==> config.mk <==
export PLATFORM = ihp-sg13g2
export DESIGN_NAME = high_score_tracker
export DESIGN_NICKNAME = d
export VERILOG_FILES = /design/src/rtl/high_score_tracker.sv
export SDC_FILE = /design/constraint.sdc
export NUM_CORES = 1
export LEC_CHECK = 0
export BUFFER_PORTS_ARGS = -buffer_cell sg13g2_buf_4
export CORE_ASPECT_RATIO = 0.75
export CORE_UTILIZATION = 50
export CTS_BUF_LIST = sg13g2_buf_16
export DETAILED_ROUTE_END_ITERATION = 12
export GPL_ROUTABILITY_DRIVEN = 0
export PLACE_DENSITY = 0.71
export SYNTH_ARGS = -nofsm -noshare
export SYNTH_HDL_FRONTEND = slang
export SYNTH_SLANG_ARGS = --single-unit
==> constraint.sdc <==
create_clock -name clk -period 2.8 [get_ports clk]
set_input_delay 0.56 -clock clk [delete_from_list [all_inputs] [get_ports clk]]
set_output_delay 0.56 -clock clk [all_outputs]
set_load 0.02 [all_outputs]
==> src/rtl/high_score_tracker.sv <==
// high_score_tracker: tracks game sessions, keeps the best final score and games played, drives blinking 7-seg digits.
module high_score_tracker #(
    parameter int unsigned BLINK_HALF_PERIOD = 25000000
) (
    input  logic       clk,
    input  logic       resetn,
    input  logic [7:0] score,
    input  logic       gameStart,
    input  logic       gameOver,
    output logic [7:0] highScore,
    output logic       newRecord,
    output logic [7:0] gamesPlayed,
    output logic [6:0] HEX4,
    output logic [6:0] HEX5
);
    typedef enum logic [1:0] {IDLE, PLAY, COMPARE, DONE} state_t;
    localparam int CW = BLINK_HALF_PERIOD > 2 ? $clog2(BLINK_HALF_PERIOD) : 1;
    localparam logic [CW-1:0] CNT_LAST = CW'(BLINK_HALF_PERIOD - 1);
    state_t state_q, state_d;
    logic [7:0] final_q, final_d, high_q, high_d, games_q, games_d;
    logic rec_q, rec_d, blank_q, blank_d;
    logic [CW-1:0] cnt_q, cnt_d;
    function automatic logic [6:0] seg7(input logic [3:0] d);
        case (d)
            4'h0: seg7 = 7'b1000000;
            4'h1: seg7 = 7'b1111001;
            4'h2: seg7 = 7'b0100100;
            4'h3: seg7 = 7'b0110000;
            4'h4: seg7 = 7'b0011001;
            4'h5: seg7 = 7'b0010010;
            4'h6: seg7 = 7'b0000010;
            4'h7: seg7 = 7'b1111000;
            4'h8: seg7 = 7'b0000000;
            4'h9: seg7 = 7'b0010000;
            4'hA: seg7 = 7'b0001000;
            4'hB: seg7 = 7'b0000011;
            4'hC: seg7 = 7'b1000110;
            4'hD: seg7 = 7'b0100001;
            4'hE: seg7 = 7'b0000110;
            default: seg7 = 7'b0001110;
        endcase
    endfunction
    always_comb begin
        state_d = state_q;
        final_d = final_q;
        high_d  = high_q;
        games_d = games_q;
        rec_d   = rec_q;
        cnt_d   = rec_q ? ((cnt_q == CNT_LAST) ? '0 : cnt_q + 1'b1) : '0;
        blank_d = rec_q ? ((cnt_q == CNT_LAST) ? ~blank_q : blank_q) : 1'b0;
        case (state_q)
            IDLE: if (gameStart) begin
                state_d = PLAY;
                rec_d   = 1'b0;
            end
            PLAY: if (gameOver) begin
                state_d = COMPARE;
                final_d = score;
            end
            COMPARE: begin
                state_d = DONE;
                games_d = games_q + {7'd0, games_q != 8'hFF};
                if (final_q > high_q) begin
                    high_d = final_q;
                    rec_d  = 1'b1;
                end
            end
            default: if (gameStart) begin
                state_d = PLAY;
                rec_d   = 1'b0;
                cnt_d   = '0;
                blank_d = 1'b0;
            end
        endcase
    end
    always_ff @(posedge clk) begin
        if (!resetn) begin
            state_q <= IDLE;
            final_q <= '0;
            high_q  <= '0;
            games_q <= '0;
            rec_q   <= 1'b0;
            cnt_q   <= '0;
            blank_q <= 1'b0;
        end else begin
            state_q <= state_d;
            final_q <= final_d;
            high_q  <= high_d;
            games_q <= games_d;
            rec_q   <= rec_d;
            cnt_q   <= cnt_d;
            blank_q <= blank_d;
        end
    end
    assign highScore   = high_q;
    assign newRecord   = rec_q;
    assign gamesPlayed = games_q;
    assign HEX4 = blank_q ? 7'b1111111 : seg7(high_q[3:0]);
    assign HEX5 = blank_q ? 7'b1111111 : seg7(high_q[7:4]);
endmodule

### After elaboration in Yosys (flattened, before gate mapping)

Memories as Yosys holds them, arrays and structs flattened. A register that Yosys moved wholly into a read port is not among the register bits.
Index checks and enable logic that the tools add are counted.

| storage, ports and cells | value |
|---|---|
| register bits | 53 |
| latch bits | 0 |
| bits in writable memories | 0 |
| ROM bits | 224 |
| logic and storage cells | 48 |
| memories | 2 |

| cells by class | value |
|---|---|
| add/sub/neg operators | 2 |
| multipliers | 0 |
| div/mod/pow operators | 0 |
| $lt $le $gt $ge | 1 |
| equal/unequal tests | 6 |
| shifts and indexed selects | 0 |
| mux-type cells | 20 |
| bitwise gates (word level) | 2 |
| reduce and logical (&&, ||, !) cells | 8 |

Memory list:

| name | depth | bits a word | read ports | clocked after Yosys merged registers in | write ports | line | RTL |
|---|---|---|---|---|---|---|---|
| (name not given) | 16 | 7 | 1 | 1 | 0 | 24 | `case (d)` |
| (name not given) | 16 | 7 | 1 | 1 | 0 | 24 |  |

Operators with widths:

| operator | number |
|---|---|
| 25-bit 2-to-1 mux | 4 |
| 25-bit by 1-bit adder with 25-bit output, second input constant | 1 |
| 25-bit == test, second input constant | 1 |
| 4-bit 2-to-1 mux | 4 |
| 7-bit 2-to-1 mux | 2 |
| 8-bit by 1-bit adder with 8-bit output | 1 |
| 8-bit > comparator | 1 |
| 8-bit inequality test, second input constant | 1 |
| 1-bit 2-to-1 mux | 6 |
| 2-bit AND reduction | 3 |
| 2-bit 2-to-1 mux | 2 |
| 2-bit inequality test, second input constant | 2 |
| 2-bit case mux with 2 select lines | 1 |
| 3-bit AND reduction | 1 |
| 3-bit nonzero test | 1 |
| 3-bit OR reduction | 1 |
| 2-bit by 1-bit == test with 1-bit output, second input constant | 1 |
| 2-bit == test, second input constant | 1 |
| 2-bit zero test | 1 |
| 1-bit NOT | 2 |
| 1-bit case mux with 2 select lines | 1 |
| 2-bit nonzero test | 1 |

### Logic depth before layout (Yosys ltp)

Gate-level depths: netlist (run 1).

| logic depth | value |
|---|---|
| depth in word-level cells | 5 |
| mapped depth | 13 |
| mapped depth without buffers | 11 |

### Least setup slack after synthesis (run 1)

Ideal clock, no wire load.

| path | value |
|---|---|
| path type | register to register |
| start | reg high_q[2] (netlist: highScore[2]) |
| end | reg (tool-made name) |
| arrival time | 1498 ps |
| setup slack | 1181 ps |
| cell stages (with the launch flop) | 14 |
| buffers on the path | 2 |
| clock period less this slack | 1619 ps |
| path through | dfrbpq_1 -> buf_8 -> xnor2_1 -> and4_1 -> a221oi_1 -> nand2b_2 -> and2_1 -> buf_8 -> mux2_1 -> nand2_2 -> inv_4 -> and2_2 -> nand3_1 -> nand4_1 |

RTL lines:

| element | line | RTL |
|---|---|---|
| start, declared | 20 | `logic [7:0] final_q, final_d, high_q, high_d, games_q, games_d;` |
| start signal, assigned | 88 | `high_q <= high_d;` |

==> out/metrics.cfg, run 1 <==
[yosys]
synth.cell_area_um2 = 7090
yosys_warnings = 1
ys_seq_area_share_pct = 46.3
synth-seq-cells = 67
avgSynthCellArea_um2 = 16.1
synthDistinctLibCells = 36
syn_inst = 440

[worst_hold_path]
hold_path.class = reg -> reg

[detailed_routing]
wl_um = 11800
via_count = 3093
drtIter0Drc = 141
dr.pass1.iters = 4
avgRoutedWirePerCell_um = 21.2
ant_nets = 0
drc = 0
avgViaCountPerCell = 5.57

[critical_path]
worstSetupPathType = reg -> reg
cp_max_fo = 8
crit_path_start_kind = flip-flop
required_ps = 2890
cp-end-kind = flip-flop
arrival_ps = 2060

[timing]
clock_skew_ps = 14.4
rsz0062_at_grt = false
finalSetupViolations = 0
fmax_mhz = 508
min_period_over_period_pct = 70.2
drv_fanout = 1
max_slew.worst_pin.slew_ps = 375
holdWs_ps = 307
max-slew-margin-rel_pct = 85.0
final-hold-violation-count = 0
drv_slew = 0
tns_ps = 0
timing.final.crit_period_ps = 1970

[run_status]
violations = fanout limit
status = finished with violations

[clock_tree]
insertion_delay_ps = 210
ctsResizeCount = 0
cts_setup_buffers = 0
h-tree-depth = 4
cts_tree = built
cts.sinks = 67
clock_path_buffers = 2
numCtsBuffers = 17
clk_pin_slew_ps = 20
root_buffer = buf_16
ctsHoldBuffers = 0

[floorplan]
start_util_pct = 52.6
num_rows = 26
io_pins = 43
die-height_um = 138
nWellTaps = 0
core_area_um2 = 13500
die_x_um = 173
fp.dieArea_um2 = 23800

[final_layout]
layout.nets = 556
diodes = 0
layout-drive-gt1-share_pct = 12.1
syn_to_final_growth_pct = 23.3
regArea_um2 = 3280
nFillCells = 659
multi_input_area_um2 = 3340

[grt]
grt_pass1_vias = 3344
antenna_found_initial = 0
grt_pass1_wl_um = 19800
grt_max_degree = 17
overflow = 0
grt_use_total_pct = 7.10

[power]
p_leak_uw = 0.357
vdd_drop_max_mv = 2.58
power_density_nw_per_um2 = 302

[place]
post-dp-hpwl_um = 9170
portBuffers = 42

[job]
cap_viol_max_count = 0

==> worst max-delay path, stage by stage (launching register included) <==
cell and delay (ps):
dfrbpq_1 240, nand2b_1 130, and4_1 120, a221oi_1 340, nand2b_2 150, and2_1 120
mux2_1 160, nand2_2 90, inv_4 30, buf_1 150, and2_2 160, nand3_1 90
nand4_1 60
==> worst paths after layout <==
kind	from	end	slack (ps)	cells past startpoint
hold reg to reg	cnt_q[0]	cnt_q[0]	310	1
setup reg to reg	highScore[3]	flip-flop	830	12
hold / removal	cnt_q[0]	cnt_q[0]	310	1
setup / recovery	highScore[3]	flip-flop	830	12
==> stage by stage <==
| stage | setup slack, ps | utilization [%] | instances | instance area, um2 | total power, uW |
|---|---|---|---|---|---|
| floorplan | 1180 | - | 506 | 7570 | 1400 |
| global placement | 955 | 58.6 | 525 | 7910 | 1410 |
| detailed placement | 885 | 58.6 | 525 | 7910 | 1420 |
| CTS | 865 | 64.8 | 555 | 8750 | 2660 |
| global route | 716 | 64.8 | 555 | 8750 | 2720 |
| finish | 833 | 64.8 | 555 | 8750 | 2640 |
==> placed cells by master (no fill, tap or decap), types with 16 or more instances in the layout <==
cell type,Yosys,final
nand3_1,20,20
tiehi,1,67
xor2_1,17,17
mux2_1,16,16
buf_4,2,42
dfrbpq_1,67,67
xnor2_1,20,20
and2_1,32,32
nand4_1,18,18
inv_1,11,24
nand2b_1,18,18
nand2_1,25,25
buf_16,0,17
nor2_1,49,49
buf_1,24,16
==> cell families (layout without fill, tap and decap cells) <==
logic type      Yosys count  after routing  share of synthesized area [%]
flops                    67             67                           46.3
buf+inv                  51            100                           6.55
simple gates            222            222                           28.5
compound gates           45             45                           6.42
other cells               1             67                          0.102
xor+xnor                 37             37                           7.57
mux                      17             17                           4.63
==> report_power, final <==
| part | internal (uW) | switching (uW) | total [uW] |
|---|---|---|---|
| clock | 888 | 346 | 1230 |
| sequential | 1310 | 10.6 | 1320 |
| combinational | 42.2 | 46.5 | 88.7 |
| total | 2240 | 403 | 2640 |
==> synth_stat cells <==
cell type  number  share of area (%)
a21o_1          3               0.54
a21oi_1        15                1.9
a21oi_2         1               0.20
a221oi_1        3               0.61
a22oi_1         8                1.2
and2_1         32                4.1
and2_2          1               0.15
and3_1          5               0.90
and4_1          6                1.2
buf_1          24                2.5
buf_2           8                1.0
buf_4           2               0.41
buf_8           5                1.7
dfrbpq_1       67                 46
inv_1          11               0.84
inv_4           1               0.15
mux2_1         16                4.1
mux4_1          1               0.54
nand2_1        25                2.6
nand2_2         1               0.15
nand2b_1       18                2.3
nand2b_2        2               0.41
nand3_1        20                2.6
nand3b_1        8                1.4
nand4_1        18                2.8
nor2_1         49                5.0
nor2_2          1               0.15
nor2b_1        10                1.3
nor2b_2         1               0.18
nor3_1          6               0.77
nor4_1          4               0.61
o21ai_1        15                1.9
or2_1          15                1.9
tiehi           1               0.10
xnor2_1        20                4.1
xor2_1         17                3.5
==> metal layers <==
metal	part of all wire, %	wire length [um]	global-route usage [%]	vias to the layer above
Metal5	0	0	0	-
Metal4	1.3	151	0	0
Metal3	51	6060	13.2	39
Metal2	47	5560	15.3	1385
Metal1	-	-	-	1669
==> area by class of cell <==
cell class / count / share of cell area [%]
Clock inverter: 13 / 0.809
Inverter: 12 / 0.809
Sequential cell: 67 / 37.5
Multi-Input combinational cell: 321 / 38.2
Tie cell: 67 / 5.56
Timing Repair Buffer: 58 / 8.30
Clock buffer: 17 / 8.82
Power figures use the tool's default switching activity.
==> inputs of run 2 (changes only) <==
--- a/config.mk
+++ b/config.mk
@@ -5,13 +5,14 @@
 export SDC_FILE = /design/constraint.sdc
 export NUM_CORES = 1
 export LEC_CHECK = 0
+export ABC_AREA = 1
 export BUFFER_PORTS_ARGS = -buffer_cell sg13g2_buf_4
 export CORE_ASPECT_RATIO = 0.75
 export CORE_UTILIZATION = 50
 export CTS_BUF_LIST = sg13g2_buf_16
 export DETAILED_ROUTE_END_ITERATION = 12
 export GPL_ROUTABILITY_DRIVEN = 0
-export PLACE_DENSITY = 0.71
+export PLACE_DENSITY = 0.72
 export SYNTH_ARGS = -nofsm -noshare
 export SYNTH_HDL_FRONTEND = slang
 export SYNTH_SLANG_ARGS = --single-unit
==> constraint.sdc (replaced) <==
create_clock -name clk -period 1.9 [get_ports clk]
set_input_delay 0.38 -clock clk [delete_from_list [all_inputs] [get_ports clk]]
set_output_delay 0.38 -clock clk [all_outputs]
set_load 0.02 [all_outputs]
==> run 2 against run 1 <==
  * The run still ends with fanout limit unresolved
  * Worst hold slack got worse by 29 ps
  * Clock-buffer cell count unchanged
  * Routed wire length decreased by 13%
  * Clock power increased by 48%
  * Setup slack got worse by 620 ps
  * Critical path depth unchanged
  * Die area decreased by 9.4%
  * Critical path type unchanged
  * Clock skew decreased by 11 ps
  * Register-to-register slack got worse by 620 ps
  * Power increased by 53%
==> out/metrics.cfg, run 2 <==
[critical_path]
crit_path_start_kind = flip-flop
arrival_ps = 1780
required_ps = 1990
cp_max_fo = 7
cp-end-kind = flip-flop
worstSetupPathType = reg -> reg

[timing]
min_period_over_period_pct = 88.7
rsz0062_at_grt = false
timing.final.crit_period_ps = 1690
fmax_mhz = 593
drv_fanout = 1
holdWs_ps = 278
clock_skew_ps = 3.65
drv_slew = 0
tns_ps = 0
max_slew.worst_pin.slew_ps = 312
max-slew-margin-rel_pct = 87.6
finalSetupViolations = 0
final-hold-violation-count = 0

[detailed_routing]
drc = 0
drtIter0Drc = 93
ant_nets = 0
dr.pass1.iters = 4
wl_um = 10300
via_count = 2869
avgViaCountPerCell = 5.06
avgRoutedWirePerCell_um = 18.1

[grt]
grt_max_degree = 17
antenna_found_initial = 0
grt_use_total_pct = 6.89
grt_pass1_vias = 3013
grt_pass1_wl_um = 17000
overflow = 0

[clock_tree]
ctsResizeCount = 0
cts_tree = built
cts_setup_buffers = 0
numCtsBuffers = 17
ctsHoldBuffers = 0
insertion_delay_ps = 210
clk_pin_slew_ps = 20
root_buffer = buf_16
h-tree-depth = 4
clock_path_buffers = 2
cts.sinks = 67

[yosys]
yosys.area_share.simple_pct = 34.5
muxShareOfSynthArea_pct = 0
yosysTopAreaCell = dfrbpq_1
synth-xor-area-share_pct = 0.932
ys_seq_area_share_pct = 52.7
yosysMostFrequentCell = nand2_1
synth.cell_area_um2 = 6230
synth_top_area_share_pct = 52.7
yosys-top-cells-area = dfrbpq_1, nand2_1, nor2_1
synth_comb_area_leader = simple AND/OR/NAND/NOR gates
yosys_warnings = 1
synth_compound_area_share_pct = 6.34
synth_common_cells = nand2_1, dfrbpq_1, nor2_1
avgSynthCellArea_um2 = 14.7
synthDistinctLibCells = 27
synth-seq-cells = 67
ys.flop_type = dfrbpq_1
syn_inst = 424

[floorplan]
io_pins = 43
die_x_um = 164
num_rows = 25
fp.dieArea_um2 = 21600
core_area_um2 = 12200
nWellTaps = 0
die-height_um = 132
start_util_pct = 51.3

[job]
cap_viol_max_count = 0

[final_layout]
layout_common_cells = nand2_1, dfrbpq_1, tiehi, inv_1, nor2_1
diodes = 0
syn_to_final_growth_pct = 31.6
layout.nets = 568
layout-drive-gt1-share_pct = 16.6
final_common_cell = nand2_1

[place]
portBuffers = 42
post-dp-hpwl_um = 8040

[power]
power_density_nw_per_um2 = 492
vdd_drop_max_mv = 11.1
p_leak_uw = 0.303

[run_status]
status = finished with violations
violations = fanout limit

[worst_hold_path]
hold_path.class = reg -> reg

[run 2: path summary, 6_finish.rpt]
check	slack, ps	from	cells after the start	endpoint
hold / removal	280	cnt_q[0]	1	cnt_q[0]
setup reg to reg	210	state_q[1]	12	flip-flop
hold reg to reg	280	cnt_q[0]	1	cnt_q[0]
setup / recovery	210	state_q[1]	12	flip-flop
[run 2: final cells by class]
| type | count | area (um2) |
|---|---|---|
| Fill cell | 586 | 3960 |
| Clock inverter | 13 | 70.8 |
| Sequential cell | 67 | 3280 |
| Tie cell | 67 | 486 |
| Clock buffer | 17 | 771 |
| Inverter | 51 | 287 |
| Timing Repair Buffer | 54 | 699 |
| Multi-Input combinational cell | 298 | 2600 |
[run 2: worst max-delay path, cell delays in order (launching register included)]
cell and delay (ps):
dfrbpq_1 210, inv_1 60, nor2_2 100, inv_1 70
a21oi_1 230, nand2_2 150, nand2_1 60, nand3_1 270
nor2_2 160, nor2_1 70, nor2_1 90, nand2_1 70
nand2_1 40
[run 2: stage by stage]
step	area [um2]	setup WS [ps]	instances	power, uW	util [%]
floorplan	6710	477	490	2140	-
global placement	7360	282	537	2220	60.5
detailed placement	7360	238	537	2230	60.5
CTS	8200	225	567	4060	67.4
global route	8200	11.4	567	4160	67.4
finish	8200	214	567	4030	67.4
[run 2: cells by family after synthesis]
logic type,count (synthesis)
AND/OR/NAND/NOR,253
other,1
AO/OA/AOI/OAI,41
buffers and inverters,58
flip-flops,67
XOR/XNOR,4
[run 2: where the power goes]
part	internal, uW	switching (uW)
combinational	93.9	135
sequential	1970	15.2
clock	1310	509
[run 2: routing by layer]
metal / wire length [um] / vias up / global-route usage, %
Metal3: 4520 / 24 / 11.4
Metal4: 117 / 3 / 0
Metal2: 5650 / 1227 / 16.7
Metal1: - / 1615 / -
Metal5: 7 / - / 0
==> inputs of run 3 (changes only) <==
--- a/config.mk
+++ b/config.mk
@@ -8,11 +8,13 @@
 export ABC_AREA = 1
 export BUFFER_PORTS_ARGS = -buffer_cell sg13g2_buf_4
 export CORE_ASPECT_RATIO = 0.75
+export CORE_MARGIN = 20
 export CORE_UTILIZATION = 50
 export CTS_BUF_LIST = sg13g2_buf_16
 export DETAILED_ROUTE_END_ITERATION = 12
 export GPL_ROUTABILITY_DRIVEN = 0
 export PLACE_DENSITY = 0.72
+export REMOVE_ABC_BUFFERS = 1
 export SYNTH_ARGS = -nofsm -noshare
 export SYNTH_HDL_FRONTEND = slang
 export SYNTH_SLANG_ARGS = --single-unit
==> run 3 against run 2 <==
  * The run still ends with fanout limit unresolved
  * Register-to-register slack got worse by 30 ps
  * Critical path type unchanged
  * Setup slack lost 26 ps
  * Largest cell class unchanged
  * Design area barely moved
  * Routed wire length up 5.8%
  * Core utilization rose by 2.9 points
  * Non-clock buffer count up 1
  * Maximum frequency decreased by 1.5%
  * Clock-buffer cell count stayed put
  * Combinational power about the same
  * First-iteration DRC count grew 70%
  * Critical path depth increased by 3
  * Sequential cell count is the same
==> out/metrics.cfg, run 3 (synthesis gave the netlist of run 2 again) <==
[critical_path]
arrival_ps = 1800
cp_common_cell = nand2_2
critPathSlowestCell = dfrbpq_1
cp-end-kind = flip-flop
cp_max_fo = 5
path_buf_inv = 0
path_cells = nand2_2 > nor2b_2 > nand2_2 > nor2b_2 > nand2_2 > nor3_2 > nand2_2 > nor2_2 > nand2_2 > nor2_2 > nand2_2 > nor2b_2 > nand2_2 > nor3_1 > nor3_2
worstSetupPathType = reg -> reg
crit_path_start_kind = flip-flop
cp_slowest_stage_delay_ps = 200
rrSetupSlack_ps = 190
crit_family = simple AND/OR/NAND/NOR gates
required_ps = 1990

[run_status]
violations = fanout limit
status = finished with violations

[floorplan]
core_area_um2 = 11700
num_rows = 24
die_x_um = 169
fp.dieArea_um2 = 23100
start_util_pct = 53.4
die-height_um = 137
io_pins = 43
nWellTaps = 0

[final_layout]
final_util_pct = 70.3
final_common_cell = nand2_1
layout-drive-gt1-share_pct = 16.4
layout.nets = 569
syn_to_final_growth_pct = 31.6
diodes = 0
layout_common_cells = nand2_1, dfrbpq_1, tiehi, inv_1, nor2_1

[detailed_routing]
avgViaCountPerCell = 5.13
avgRoutedWirePerCell_um = 19.2
wl_um = 10900
ant_nets = 0
via_count = 2912
dr.pass1.iters = 4
drtIter0Drc = 158
drc = 0

[clock_tree]
h-tree-depth = 4
cts.sinks = 67
root_buffer = buf_16
clk_pin_slew_ps = 20
numCtsBuffers = 17
ctsResizeCount = 0
insertion_delay_ps = 210
cts_setup_buffers = 0
clock_path_buffers = 2
ctsHoldBuffers = 0
cts_tree = built

[timing]
rsz0062_at_grt = false
drv_fanout = 1
clock_skew_ps = 9.71
final-hold-violation-count = 0
min_period_over_period_pct = 90.1
max_slew.worst_pin.slew_ps = 296
tns_ps = 0
fin_ws_ps = 188
finalSetupViolations = 0
max-slew-margin-rel_pct = 88.2
drv_slew = 0
fmax_mhz = 584
timing.final.crit_period_ps = 1710

[place]
post-place-ws_ps = 236
post-dp-hpwl_um = 8620
portBuffers = 42

[grt]
overflow = 0
grt_pass1_vias = 3045
grt_use_total_pct = 6.78
antenna_found_initial = 0
grt_max_degree = 17
grt_pass1_wl_um = 17600

[power]
power_density_nw_per_um2 = 492
vdd_drop_max_mv = 4.34
p_leak_uw = 0.272

[job]
cap_viol_max_count = 0

[worst_hold_path]
hold_path.class = reg -> reg

==> run 3: changes by cell type in the layout (fill, tap and decap cells not counted) <==
cell	before	now
buf_1	11	13
buf_2	1	0
==> run 3: path summary, 6_finish.rpt <==
kind | start | to | cells past startpoint
max reg2reg | cnt_q[0] | cnt_q[22] | 15
max | cnt_q[0] | cnt_q[22] | 15
min | blank_q | blank_q | 1
min reg2reg | blank_q | blank_q | 1
==> run 3: metrics by stage <==
step | hold slack (ps) | instance area, um2 | instances | total power (uW)
global route | 305 | 8200 | 568 | 4150
global placement | 268 | 7360 | 538 | 2220
detailed placement | 273 | 7360 | 538 | 2230
floorplan | 258 | 6660 | 483 | 2140
CTS | 288 | 8200 | 568 | 4060
finish | 287 | 8200 | 568 | 4040
==> run 3: worst reg2reg max path, delay by kind of cell, from the launching register on <==
family | cells | stage delay [ps]
flops | 1 | 200
simple gates | 15 | 1380
==> run 3: final cells by class <==
class                           count  area [um2]
Clock buffer                       17         771
Timing Repair Buffer               55         704
Clock inverter                     13        70.8
Tie cell                           67         486
Fill cell                         554        3470
Inverter                           51         287
Sequential cell                    67        3280
Multi-Input combinational cell    298        2600
==> run 3: power by group <==
group | internal (uW) | switching [uW]
registers | 1970 | 15.7
clock network | 1310 | 514
logic | 94.1 | 135
==> run 3: metal layers <==
layer	wire length (um)	vias to the layer above	GRT usage [%]	share of wire, %
Metal5	15	-	0	0.14
Metal4	224	2	0.0413	2.1
Metal3	5380	52	11.9	49
Metal1	-	1616	-	-
Metal2	5270	1242	15.7	48
